==> src/rtl/main_memory_arbiter_if.sv <==
// main_memory_arbiter_if: requester and RAM-side signals of the two-port memory arbiter.
interface main_memory_arbiter_if #(
    parameter int ADDR_W = 12,
    parameter int DATA_W = 8
);
    logic [ADDR_W-1:0] m0_address, m1_address;
    logic              m0_read, m0_write, m1_read, m1_write;
    logic [DATA_W-1:0] m0_writedata, m1_writedata;
    logic              m0_waitrequest, m1_waitrequest;
    logic [DATA_W-1:0] m0_readdata, m1_readdata;
    logic              m0_readdatavalid, m1_readdatavalid;
    logic [ADDR_W-1:0] mem_address;
    logic              mem_chipselect, mem_write, mem_clken;
    logic [DATA_W-1:0] mem_writedata, mem_readdata;
    logic [15:0]       conflict_count;

    modport slave (
        input  m0_address, m0_read, m0_write, m0_writedata,
        input  m1_address, m1_read, m1_write, m1_writedata,
        input  mem_readdata,
        output m0_waitrequest, m0_readdata, m0_readdatavalid,
        output m1_waitrequest, m1_readdata, m1_readdatavalid,
        output mem_address, mem_chipselect, mem_write, mem_clken, mem_writedata,
        output conflict_count
    );

    modport master (
        output m0_address, m0_read, m0_write, m0_writedata,
        output m1_address, m1_read, m1_write, m1_writedata,
        output mem_readdata,
        input  m0_waitrequest, m0_readdata, m0_readdatavalid,
        input  m1_waitrequest, m1_readdata, m1_readdatavalid,
        input  mem_address, mem_chipselect, mem_write, mem_clken, mem_writedata,
        input  conflict_count
    );
endinterface

==> src/rtl/main_memory_arbiter.sv <==
// main_memory_arbiter: round-robin sharing of one single-port RAM between two requesters,
// combinational grant, 1-clock read return routed by a registered tag.
module main_memory_arbiter #(
    parameter int ADDR_W = 12,
    parameter int DATA_W = 8
) (
    input logic                  clk,
    input logic                  reset_n,
    main_memory_arbiter_if.slave bus
);
    logic              act0, act1, gnt0, gnt1, gnt, gnt_wr;
    logic              rr_ptr_d, rr_ptr_q;
    logic              rtn_vld_d, rtn_vld_q, rtn_id_d, rtn_id_q;
    logic [ADDR_W-1:0] addr_d, addr_q;
    logic [DATA_W-1:0] wdata_d, wdata_q;
    logic [15:0]       conflict_d, conflict_q;

    always_comb begin
        act0       = bus.m0_read | bus.m0_write;
        act1       = bus.m1_read | bus.m1_write;
        // no grant while in reset, so nothing reaches the RAM or the return tag
        gnt0       = reset_n & act0 & (~act1 | ~rr_ptr_q);
        gnt1       = reset_n & act1 & (~act0 | rr_ptr_q);
        gnt        = gnt0 | gnt1;
        gnt_wr     = gnt0 ? bus.m0_write : (gnt1 & bus.m1_write);
        addr_d     = gnt0 ? bus.m0_address : gnt1 ? bus.m1_address : addr_q;
        wdata_d    = gnt0 ? bus.m0_writedata : gnt1 ? bus.m1_writedata : wdata_q;
        rr_ptr_d   = gnt ? gnt0 : rr_ptr_q;
        rtn_vld_d  = gnt & ~gnt_wr;
        rtn_id_d   = gnt1;
        conflict_d = (act0 & act1 & (conflict_q != 16'hFFFF)) ? conflict_q + 16'd1 : conflict_q;
    end

    always_ff @(posedge clk or negedge reset_n) begin
        if (!reset_n) begin
            rr_ptr_q   <= 1'b0;
            rtn_vld_q  <= 1'b0;
            rtn_id_q   <= 1'b0;
            addr_q     <= '0;
            wdata_q    <= '0;
            conflict_q <= '0;
        end else begin
            rr_ptr_q   <= rr_ptr_d;
            rtn_vld_q  <= rtn_vld_d;
            rtn_id_q   <= rtn_id_d;
            addr_q     <= addr_d;
            wdata_q    <= wdata_d;
            conflict_q <= conflict_d;
        end
    end

    assign bus.m0_waitrequest   = ~reset_n | (act0 & ~gnt0);
    assign bus.m1_waitrequest   = ~reset_n | (act1 & ~gnt1);
    assign bus.mem_chipselect   = gnt;
    assign bus.mem_write        = gnt_wr;
    assign bus.mem_clken        = reset_n;
    assign bus.mem_address      = reset_n ? addr_d : '0;
    assign bus.mem_writedata    = reset_n ? wdata_d : '0;
    assign bus.m0_readdatavalid = rtn_vld_q & ~rtn_id_q;
    assign bus.m1_readdatavalid = rtn_vld_q & rtn_id_q;
    assign bus.m0_readdata      = (rtn_vld_q & ~rtn_id_q) ? bus.mem_readdata : '0;
    assign bus.m1_readdata      = (rtn_vld_q & rtn_id_q) ? bus.mem_readdata : '0;
    assign bus.conflict_count   = conflict_q;
endmodule

==> src/flat_wrapper.sv <==
// flat-port wrapper written by rule: the top's interface ports become plain ports
module main_memory_arbiter_flat 
#(
    parameter int ADDR_W = 12,
    parameter int DATA_W = 8
)
  (clk, reset_n, bus_m0_address, bus_m0_read, bus_m0_write, bus_m0_writedata, bus_m1_address, bus_m1_read, bus_m1_write, bus_m1_writedata, bus_mem_readdata, bus_m0_waitrequest, bus_m0_readdata, bus_m0_readdatavalid, bus_m1_waitrequest, bus_m1_readdata, bus_m1_readdatavalid, bus_mem_address, bus_mem_chipselect, bus_mem_write, bus_mem_clken, bus_mem_writedata, bus_conflict_count);
  main_memory_arbiter_if #(.ADDR_W(ADDR_W), .DATA_W(DATA_W)) bus_i ();
  input logic clk;
  input logic reset_n;
  input wire logic [$bits(bus_i.m0_address)-1:0] bus_m0_address;
  input wire logic [$bits(bus_i.m0_read)-1:0] bus_m0_read;
  input wire logic [$bits(bus_i.m0_write)-1:0] bus_m0_write;
  input wire logic [$bits(bus_i.m0_writedata)-1:0] bus_m0_writedata;
  input wire logic [$bits(bus_i.m1_address)-1:0] bus_m1_address;
  input wire logic [$bits(bus_i.m1_read)-1:0] bus_m1_read;
  input wire logic [$bits(bus_i.m1_write)-1:0] bus_m1_write;
  input wire logic [$bits(bus_i.m1_writedata)-1:0] bus_m1_writedata;
  input wire logic [$bits(bus_i.mem_readdata)-1:0] bus_mem_readdata;
  output wire logic [$bits(bus_i.m0_waitrequest)-1:0] bus_m0_waitrequest;
  output wire logic [$bits(bus_i.m0_readdata)-1:0] bus_m0_readdata;
  output wire logic [$bits(bus_i.m0_readdatavalid)-1:0] bus_m0_readdatavalid;
  output wire logic [$bits(bus_i.m1_waitrequest)-1:0] bus_m1_waitrequest;
  output wire logic [$bits(bus_i.m1_readdata)-1:0] bus_m1_readdata;
  output wire logic [$bits(bus_i.m1_readdatavalid)-1:0] bus_m1_readdatavalid;
  output wire logic [$bits(bus_i.mem_address)-1:0] bus_mem_address;
  output wire logic [$bits(bus_i.mem_chipselect)-1:0] bus_mem_chipselect;
  output wire logic [$bits(bus_i.mem_write)-1:0] bus_mem_write;
  output wire logic [$bits(bus_i.mem_clken)-1:0] bus_mem_clken;
  output wire logic [$bits(bus_i.mem_writedata)-1:0] bus_mem_writedata;
  output wire logic [$bits(bus_i.conflict_count)-1:0] bus_conflict_count;
  assign bus_i.m0_address = bus_m0_address;
  assign bus_i.m0_read = bus_m0_read;
  assign bus_i.m0_write = bus_m0_write;
  assign bus_i.m0_writedata = bus_m0_writedata;
  assign bus_i.m1_address = bus_m1_address;
  assign bus_i.m1_read = bus_m1_read;
  assign bus_i.m1_write = bus_m1_write;
  assign bus_i.m1_writedata = bus_m1_writedata;
  assign bus_i.mem_readdata = bus_mem_readdata;
  assign bus_m0_waitrequest = bus_i.m0_waitrequest;
  assign bus_m0_readdata = bus_i.m0_readdata;
  assign bus_m0_readdatavalid = bus_i.m0_readdatavalid;
  assign bus_m1_waitrequest = bus_i.m1_waitrequest;
  assign bus_m1_readdata = bus_i.m1_readdata;
  assign bus_m1_readdatavalid = bus_i.m1_readdatavalid;
  assign bus_mem_address = bus_i.mem_address;
  assign bus_mem_chipselect = bus_i.mem_chipselect;
  assign bus_mem_write = bus_i.mem_write;
  assign bus_mem_clken = bus_i.mem_clken;
  assign bus_mem_writedata = bus_i.mem_writedata;
  assign bus_conflict_count = bus_i.conflict_count;
  main_memory_arbiter #(.ADDR_W(ADDR_W), .DATA_W(DATA_W)) u_core (.clk(clk), .reset_n(reset_n), .bus(bus_i));
endmodule
==> config.mk <==
export PLATFORM = asap7
export DESIGN_NAME = main_memory_arbiter_flat
export DESIGN_NICKNAME = d
export VERILOG_FILES = /design/src/rtl/main_memory_arbiter_if.sv /design/src/rtl/main_memory_arbiter.sv /design/src/flat_wrapper.sv
export SDC_FILE = /design/constraint.sdc
export NUM_CORES = 1
export LEC_CHECK = 0
export BUFFER_PORTS_ARGS = -buffer_cell BUFx2_ASAP7_75t_R
export CAP_MARGIN = 20
export CORE_UTILIZATION = 53
export CORNER = TC
export DETAILED_ROUTE_END_ITERATION = 8
export PLACE_DENSITY = 0.88
export SYNTH_ARGS = -nofsm -noshare
export SYNTH_HDL_FRONTEND = slang
export SYNTH_SLANG_ARGS = --single-unit
==> constraint.sdc <==
# times in ps, capacitances in fF
create_clock -name clk -period 1070 [get_ports clk]
set_input_delay 321 -clock clk [delete_from_list [all_inputs] [get_ports clk]]
set_output_delay 321 -clock clk [all_outputs]
set_load 2 [all_outputs]
==> flow_metrics.env, run 1 <==
export IMPL_period_share=0.868
export IMPL_crit_arrival_ps=608
export IMPL_worst_setup_path_end_kind="output port"
export IMPL_synth_seq_area_share=0.449
export IMPL_slew_limit_headroom=0.409
export IMPL_fin_skew_ps=4.85
export IMPL_drv_slew=0
export IMPL_wl_per_cell_um=1.68
export IMPL_drive_gt1_frac=0.508
export IMPL_r2r_end="u_core.wdata_q[4]"
export IMPL_clock_fmax_ghz=1.08
export IMPL_pwr_share_seq=0.423
export IMPL_row_count=28
export IMPL_synth_top_cells_by_area="DFFASRHQNx1 (45%), AND2x2 (8.0%), OA21x2 (7.4%)"
export IMPL_power_density_nw_per_um2=3560
export IMPL_antenna_cells=0
export IMPL_syn_to_final_growth_pct=34.3
export IMPL_cp_num_cells=8
export IMPL_worst_pin_slew_ps=189
export IMPL_globalRouteOverflowTotal=0
export IMPL_first_global_vias=2503
export IMPL_die_x_um=9.88
export IMPL_dpl_cell_area_um2=43.6
export IMPL_ys_types=22
export IMPL_clock_sinks=39
export IMPL_wl_m2_um=248
export IMPL_crit_path_end="bus_mem_writedata[4]"
export IMPL_crit_path_top_delay_cell="NAND2x1"
export IMPL_grt_pass1_wl_um=1150
export IMPL_r2r_start="u_core.rr_ptr_q"
export IMPL_crit_path_cell_trace="BUFx2 -> OA21x2 -> NAND2x1 -> BUFx6f -> OA21x2 -> AO22x1 -> AND2x2 -> BUFx2"
export IMPL_nNetsFinal=429
export IMPL_ys_seq_elements=39
export IMPL_vias=2681
export IMPL_hp_class="flip-flop to flip-flop"
export IMPL_io_pins=113
export IMPL_root_buffer="BUFx2"
export IMPL_rsz0062_at_grt="no"
export IMPL_vdd_drop_max_mv=0.856
export IMPL_core_um2=59.2
export IMPL_leakage_uw=0.0304
export IMPL_grtUsageTotal=0.0901
export IMPL_cp_max_fo=25
export IMPL_die_y_um=9.88
export IMPL_yosysTopAreaCell="DFFASRHQNx1"
export IMPL_drv_cap=0
export IMPL_wirelength_um=725
export IMPL_dp_hpwl_um=581
export IMPL_p_clk_frac=0.151
export IMPL_p_int_uw=102
export IMPL_final_area_um2=44.3
export IMPL_viasPerCell=6.21
export IMPL_path_clk_slew_ps=34
export IMPL_mostFrequentLayoutCell="BUFx2"
export IMPL_cts_path_max_buffers=2
export IMPL_crit_family="simple AND/OR/NAND/NOR gates"
export IMPL_outcome="finished, final reports clean"
export IMPL_reg2reg_slack_ps=741
export IMPL_setup_worst_path_start_class="input pin"
export IMPL_final_util=0.748
export IMPL_synth_top_area_frac=0.449
export IMPL_path_class="input pin to output port"
export IMPL_avgSynthCellArea_um2=0.143
export IMPL_cp_num_buf_inv=3
export IMPL_start_util=0.557
export IMPL_firstDrtPassIters=3
export IMPL_hold_ws_ps=57.1
export IMPL_io_buffers=112
export IMPL_cts_hold_buf=0
export IMPL_final_antenna_net_count=0
export IMPL_power_switching_uw=55.7
export IMPL_drtIter0Drc=51
export IMPL_tritoncts="done"
export IMPL_fillerInstances=330
export IMPL_synthesis_area_um2=33.0
export IMPL_cts_setup_buffers=0
export IMPL_drc_errors=0
export IMPL_place_congestion=0.543
export IMPL_cts_repair_resized=0
export IMPL_sw_frac_of_total=0.353
export IMPL_cp_startpoint="bus_m1_read"
export IMPL_numCtsBuffers=5
export IMPL_hold_viol_final=0
export IMPL_ff2ff_path_depth=5
export IMPL_comb_power_share=0.426
export IMPL_die_area_um2=97.7
export IMPL_grt_max_degree=64
export IMPL_post_route_min_period_ps=929
export IMPL_cts_max_level=2
export IMPL_dr_wl_m3_um=341
export IMPL_wl_m4_um=87
export IMPL_clk_insertion_delay_late_ps=53
export IMPL_cp_required_ps=749
export IMPL_slowest_delay_ps=76
export IMPL_synth_cells=231
export IMPL_setup_violations_final=0
export IMPL_mostFrequentLayoutCells="BUFx2 (119), DFFASRHQNx1 (39), TIEHIx1 (39)"
export IMPL_fin_tns_setup_ps=0
export IMPL_ys_warn_count=1
-- registers in the layout (all words and copies together), names as in the netlist --
register / count
u_core.wdata_q: 8
u_core.rr_ptr_q: 1
u_core.rtn_id_q: 1
u_core.rtn_vld_q: 1
u_core.addr_q: 12
u_core.bus.conflict_count: 16
-- layer usage --
metal / part of all wire / vias up / GRT usage
M1: - / 1018 / -
M2: 0.34 / 1409 / 0.188
M3: 0.47 / 191 / 0.178
M4: 0.12 / 63 / 0.0418
M5: 0.065 / 0 / 0.0340
M6: 0 / 0 / 0
M7: 0 / - / 0
-- cell usage after synthesis --
cell type and instances:
INVx1 20, AND2x2 30, AO21x1 4, OAI22x1 1
OA211x2 3, OR4x1 6, OR4x2 2, AO22x1 18
OR5x1 1, AND3x1 8, NAND2x1 25, OAI21x1 8
OA21x2 24, DFFASRHQNx1 39, NOR2x1 5, TIEHIx1 1
XNOR2x1 2, AOI21x1 2, OR3x1 7, OR2x2 2
XNOR2x2 8, BUFx2 15
-- worst min path at each step --
| stage | slack (ps) | endpoint | from | depth (start not counted) |
|---|---|---|---|---|
| detailed placement | 59 | u_core.bus.conflict_count[15] | u_core.bus.conflict_count[15] | 1 |
| global placement | 59 | u_core.bus.conflict_count[15] | u_core.bus.conflict_count[15] | 1 |
| global route | 58 | u_core.bus.conflict_count[15] | u_core.bus.conflict_count[15] | 1 |
| finish | 57 | u_core.bus.conflict_count[15] | u_core.bus.conflict_count[15] | 1 |
| floorplan | 57 | u_core.bus.conflict_count[15] | u_core.bus.conflict_count[15] | 1 |
| CTS | 57 | u_core.bus.conflict_count[15] | u_core.bus.conflict_count[15] | 1 |
-- layout make-up --
| class | count | area [um^2] | area share |
|---|---|---|---|
| clock buffer | 8 | 0.714 | 0.0161 |
| inverter | 20 | 0.875 | 0.0198 |
| multi-input combinational | 156 | 16.2 | 0.365 |
| sequential | 39 | 14.8 | 0.334 |
| tap | 56 | 1.63 | 0.0369 |
| tie | 39 | 1.71 | 0.0385 |
| timing repair buffer | 114 | 8.40 | 0.190 |
-- per-stage QoR --
step	power, uW	instances	worst slack [ps]
3_3_place_gp	134	424	145
4_1_cts	159	432	141
2_1_floorplan	114	269	265
5_1_grt	163	432	130
3_5_place_dp	135	424	141
6_report	158	432	141
-- power by group through the flow --
stage          sequential (uW)  clock (uW)  combinational (uW)
2_1_floorplan             65.6           0                48.8
3_3_place_gp              67.7           0                66.5
3_5_place_dp              67.9           0                67.5
4_1_cts                   66.6        24.3                67.7
5_1_grt                   67.6        25.5                70.4
6_report                  66.7        23.9                67.2
-- cell families (layout without fill, tap and decap cells) --
logic type	Yosys count	in the layout	share of synthesized area
XOR/XNOR	10	10	0.0496
AND/OR/NAND/NOR	86	86	0.234
other	1	39	0.00133
buffers and inverters	35	142	0.0597
AO/OA/AOI/OAI	60	60	0.207
flip-flops	39	39	0.449
No activity file was read; power rests on OpenSTA's default activity.
==> inputs of run 2 (changes only) <==
--- a/config.mk
+++ b/config.mk
@@ -5,12 +5,14 @@
 export SDC_FILE = /design/constraint.sdc
 export NUM_CORES = 1
 export LEC_CHECK = 0
+export ABC_AREA = 1
+export ABC_CLOCK_PERIOD_IN_PS = 1070
 export BUFFER_PORTS_ARGS = -buffer_cell BUFx2_ASAP7_75t_R
 export CAP_MARGIN = 20
-export CORE_UTILIZATION = 53
+export CORE_UTILIZATION = 56
 export CORNER = TC
 export DETAILED_ROUTE_END_ITERATION = 8
-export PLACE_DENSITY = 0.88
+export PLACE_DENSITY = 0.89
 export SYNTH_ARGS = -nofsm -noshare
 export SYNTH_HDL_FRONTEND = slang
 export SYNTH_SLANG_ARGS = --single-unit
==> flow_metrics.env, run 2 <==
export IMPL_ys_warn_count=1
export IMPL_yosysTopAreaCell="DFFASRHQNx1"
export IMPL_cts_path_max_buffers=2
export IMPL_synthTopCellsByCount="NAND2x1 (58), NOR2x1 (41), DFFASRHQNx1 (39)"
export IMPL_grtUsageTotal=0.0984
export IMPL_avgSynthCellArea_um2=0.128
export IMPL_first_global_vias=3160
export IMPL_io_pins=113
export IMPL_cts_max_level=2
export IMPL_clk_insertion_delay_late_ps=55
export IMPL_highest_layer="M5"
export IMPL_vdd_drop_max_mv=0.975
export IMPL_hp_start="u_core.bus.conflict_count[5]"
export IMPL_hp_class="flip-flop to flip-flop"
export IMPL_period_share=0.879
export IMPL_ys_seq_elements=39
export IMPL_final_util=0.732
export IMPL_wl_m4_um=98
export IMPL_cts_setup_buffers=0
export IMPL_yosysMostFrequentCell="NAND2x1"
export IMPL_p_int_uw=107
export IMPL_fin_skew_ps=6.74
export IMPL_mostFrequentLayoutCell="BUFx2"
export IMPL_synth_cells=314
export IMPL_drtIter0Drc=36
export IMPL_start_util=0.571
export IMPL_cp_required_ps=749
export IMPL_dp_hpwl_um=704
export IMPL_synthesis_area_um2=40.3
export IMPL_drc_errors=0
export IMPL_firstDrtPassIters=4
export IMPL_clock_sinks=39
export IMPL_leakage_uw=0.0363
export IMPL_grt_max_degree=42
export IMPL_reg2reg_slack_ps=749
export IMPL_synth_seq_area_share=0.367
export IMPL_rsz0062_at_grt="no"
export IMPL_post_route_min_period_ps=940
export IMPL_crit_arrival_ps=619
export IMPL_cts_repair_resized=0
export IMPL_placed_cells=513
export IMPL_die_y_um=10.5
export IMPL_worst_setup_path_end_kind="output port"
export IMPL_synth_top_area_frac=0.367
export IMPL_final_antenna_net_count=0
export IMPL_async_reset_ff_frac=1.00
export IMPL_setup_violations_final=0
export IMPL_sw_frac_of_total=0.424
export IMPL_drv_cap=0
export IMPL_wl_m2_um=283
export IMPL_mostFrequentLayoutCells="BUFx2 (117), NAND2x1 (58), NOR2x1 (41)"
export IMPL_drv_slew=0
export IMPL_hold_ws_ps=60.4
export IMPL_wl_per_cell_um=1.67
export IMPL_globalRouteOverflowTotal=0
export IMPL_clock_fmax_ghz=1.06
export IMPL_place_congestion=0.570
export IMPL_outcome="finished, final reports clean"
export IMPL_largest_register_ff_count=16
export IMPL_root_buffer="BUFx2"
export IMPL_grt_pass1_wl_um=1400
export IMPL_drive_gt1_frac=0.322
export IMPL_core_um2=70.5
export IMPL_viasPerCell=6.05
export IMPL_dr_wl_m3_um=428
export IMPL_row_count=31
export IMPL_p_clk_frac=0.165
export IMPL_wirelength_um=868
export IMPL_r2r_start="u_core.bus.conflict_count[4]"
export IMPL_fin_cells=521
export IMPL_path_class="input pin to output port"
export IMPL_vias=3154
export IMPL_synth_top_cells_by_area="DFFASRHQNx1 (37%), NAND2x1 (13%), NOR2x1 (8.9%)"
export IMPL_cts_hold_buf=0
export IMPL_syn_to_final_growth_pct=28.1
export IMPL_nNetsFinal=512
export IMPL_numCtsBuffers=5
export IMPL_comb_power_share=0.473
export IMPL_ys_types=25
export IMPL_slew_limit_headroom=0.287
export IMPL_ys_flop_type="DFFASRHQNx1"
export IMPL_pwr_share_seq=0.362
export IMPL_power_switching_uw=78.9
export IMPL_antenna_cells=0
export IMPL_fin_tns_setup_ps=0
export IMPL_worst_pin_slew_ps=228
export IMPL_cp_max_fo=23
export IMPL_die_area_um2=110
export IMPL_hold_viol_final=0
export IMPL_path_clk_slew_ps=40
export IMPL_tritoncts="done"
export IMPL_power_density_nw_per_um2=3610
export IMPL_setup_worst_path_start_class="input pin"
export IMPL_io_buffers=112
export IMPL_die_x_um=10.5
export IMPL_cp_startpoint="reset_n"
-- run 2: changes by cell type in the layout (fill, tap and decap cells not counted), sizes merged, moves of 6 or more --
cell / delta
AND2: -17
AND3: +23
AO22: -17
AOI21: +26
AOI22: +6
INV: +14
NAND2: +35
NOR2: +40
OA21: -21
OAI21: +15
OR3: -7
OR4: -8
XNOR2: -10
-- run 2: final timing paths --
kind / end / depth (start not counted)
min reg2reg: u_core.bus.conflict_count[5] / 1
max: bus_mem_address[7] / 10
min: u_core.bus.conflict_count[5] / 1
max reg2reg: u_core.bus.conflict_count[4] / 7
max in group asynchronous: u_core.bus.conflict_count[13] / 2
min in group asynchronous: u_core.bus.conflict_count[5] / 2
-- run 2: final cells by class --
class | instances | area [um^2]
clock buffer | 8 | 0.977
fill | 414 | 18.9
inverter | 34 | 1.50
multi-input combinational | 223 | 22.2
sequential | 39 | 14.8
tap | 62 | 1.81
tie | 39 | 1.71
timing repair buffer | 116 | 8.57
-- run 2: metrics by stage --
stage / total power [uW] / worst slack, ps / area [um^2]
after global placement: 155 / 138 / 50.5
final: 186 / 130 / 51.6
after global routing: 193 / 115 / 51.6
after floorplan: 135 / 274 / 41.9
after CTS: 187 / 132 / 51.6
after detailed placement: 157 / 132 / 50.6
-- run 2: kinds of logic after synthesis --
group	Yosys count	synth area share
buf+inv	51	0.0797
compound gates	67	0.193
other cells	1	0.00109
xor+xnor	1	0.00398
flops	39	0.367
simple gates	155	0.355
-- run 2: power groups by stage --
stage | clock network (uW) | registers, uW | logic, uW
6_report | 30.7 | 67.4 | 88.0
3_5_place_dp | 0 | 69.0 | 88.3
5_1_grt | 32.2 | 68.4 | 92.7
3_3_place_gp | 0 | 68.5 | 86.5
2_1_floorplan | 0 | 67.5 | 67.2
4_1_cts | 30.8 | 67.5 | 88.4
-- run 2: critical path: stages --
cell     delay, ps
BUFx2           17
INVx1           12
BUFx3           53
NOR2x1          26
INVx1           15
NOR2x1          15
INVx2           67
OAI21x1         38
AOI21x1         19
BUFx2           27
-- run 2: routing by layer --
layer / vias up / global-route usage
M1: 1250 / -
M2: 1628 / 0.190
M3: 216 / 0.207
M4: 60 / 0.0386
M5: 0 / 0.0451
M6: 0 / 0
M7: - / 0
==> inputs of run 3 (changes only) <==
--- a/config.mk
+++ b/config.mk
@@ -12,7 +12,7 @@
 export CORE_UTILIZATION = 56
 export CORNER = TC
 export DETAILED_ROUTE_END_ITERATION = 8
-export PLACE_DENSITY = 0.89
+export PLACE_DENSITY = 0.88
 export SYNTH_ARGS = -nofsm -noshare
 export SYNTH_HDL_FRONTEND = slang
 export SYNTH_SLANG_ARGS = --single-unit
==> flow_metrics.env, run 3 (same netlist as run 2, synthesis figures left out) <==
export IMPL_final_area_um2=51.5
export IMPL_drv_cap=0
export IMPL_drv_slew=0
export IMPL_rsz0062_at_grt="no"
export IMPL_row_count=31
export IMPL_grtUsageTotal=0.0988
export IMPL_antenna_cells=0
export IMPL_globalRouteOverflowTotal=0
export IMPL_path_clk_slew_ps=31
export IMPL_clock_sinks=39
export IMPL_cp_max_fo=24
export IMPL_slew_limit_headroom=0.478
export IMPL_setup_violations_final=0
export IMPL_die_y_um=10.5
export IMPL_final_antenna_net_count=0
export IMPL_wl_m2_um=288
export IMPL_firstDrtPassIters=3
export IMPL_cts_hold_buf=0
export IMPL_mostFrequentLayoutCells="BUFx2 (117), NAND2x1 (58), NOR2x1 (41)"
export IMPL_cts_repair_resized=0
export IMPL_fillerInstances=397
export IMPL_final_util=0.730
export IMPL_outcome="finished, final reports clean"
export IMPL_leakage_uw=0.0361
export IMPL_cts_max_level=2
export IMPL_wirelength_um=874
export IMPL_vias=3183
export IMPL_mostFrequentLayoutCell="BUFx2"
export IMPL_io_pins=113
export IMPL_hp_class="flip-flop to flip-flop"
export IMPL_viasPerCell=6.11
export IMPL_clk_insertion_delay_late_ps=53
export IMPL_vdd_drop_max_mv=0.932
export IMPL_power_uw=181
export IMPL_drtIter0Drc=34
export IMPL_fin_skew_ps=5.48
export IMPL_highest_layer="M5"
export IMPL_largest_register_ff_count=16
export IMPL_path_class="input pin to output port"
export IMPL_syn_to_final_growth_pct=27.9
export IMPL_dr_wl_m3_um=438
export IMPL_period_share=0.861
export IMPL_tritoncts="done"
export IMPL_cts_path_max_buffers=2
export IMPL_drc_errors=0
export IMPL_clock_fmax_ghz=1.09
export IMPL_first_global_vias=3105
export IMPL_hold_viol_final=0
export IMPL_wl_per_cell_um=1.68
export IMPL_worst_setup_path_end_kind="output port"
export IMPL_power_density_nw_per_um2=3510
export IMPL_wl_m4_um=95
export IMPL_worst_pin_slew_ps=167
export IMPL_die_area_um2=110
export IMPL_setup_worst_path_start_class="input pin"
export IMPL_core_um2=70.5
export IMPL_place_congestion=0.568
export IMPL_nNetsFinal=513
export IMPL_fin_cells=521
export IMPL_io_buffers=112
export IMPL_grt_pass1_wl_um=1410
export IMPL_start_util=0.571
export IMPL_die_x_um=10.5
export IMPL_dpl_cell_area_um2=50.8
export IMPL_fin_tns_setup_ps=0
export IMPL_numCtsBuffers=5
export IMPL_drive_gt1_frac=0.322
export IMPL_cp_required_ps=749
export IMPL_crit_arrival_ps=600
export IMPL_grt_max_degree=42
export IMPL_root_buffer="BUFx2"
export IMPL_placed_cells=514
export IMPL_dp_hpwl_um=701
export IMPL_cts_setup_buffers=0
export IMPL_post_route_min_period_ps=921
[run 3: final timing paths]
kind,startpoint,end,slack [ps],cells after the start
worst max-delay path,reset_n,bus_mem_address[2],149,10
worst min-delay path,u_core.bus.conflict_count[11],u_core.bus.conflict_count[11],62,1
worst max register to register,u_core.bus.conflict_count[5],u_core.bus.conflict_count[9],757,7
worst min register to register,u_core.bus.conflict_count[11],u_core.bus.conflict_count[11],62,1
max in group asynchronous,reset_n,u_core.rr_ptr_q,734,2
min in group asynchronous,reset_n,u_core.bus.conflict_count[5],297,2
[run 3: metal layers]
layer | vias up | GRT usage
M1 | 1251 | -
M6 | 0 | 0
M5 | 0 | 0.0398
M7 | - | 0
M2 | 1658 | 0.203
M4 | 58 | 0.0331
M3 | 216 | 0.207
[run 3: where the power goes]
part	switching, uW	total [uW]	internal [uW]
sequential	12.0	67.7	55.8
combinational	52.8	88.0	35.2
clock	13.2	25.0	11.8
total	77.9	181	103
[run 3: critical path, cell delays in order]
cell and delay, ps:
BUFx2 16, INVx1 10, BUFx6f 29, AO21x1 34
NOR2x1 47, BUFx3 53, NOR2x1 21, OAI21x1 21
AOI21x1 13, BUFx2 25
[run 3: layout make-up]
class / instances / area, um^2 / area share
tie: 39 / 1.71 / 0.0331
multi-input combinational: 223 / 22.2 / 0.432
timing repair buffer: 117 / 8.72 / 0.169
tap: 62 / 1.81 / 0.0351
clock buffer: 7 / 0.744 / 0.0144
inverter: 34 / 1.50 / 0.0292
sequential: 39 / 14.8 / 0.287
[run 3: stage by stage]
stage | setup WS, ps | hold slack [ps]
after detailed placement | 148 | 63.7
after CTS | 147 | 61.9
after global placement | 153 | 61.4
after floorplan | 274 | 59.0
after global routing | 138 | 63.6
final | 149 | 61.8
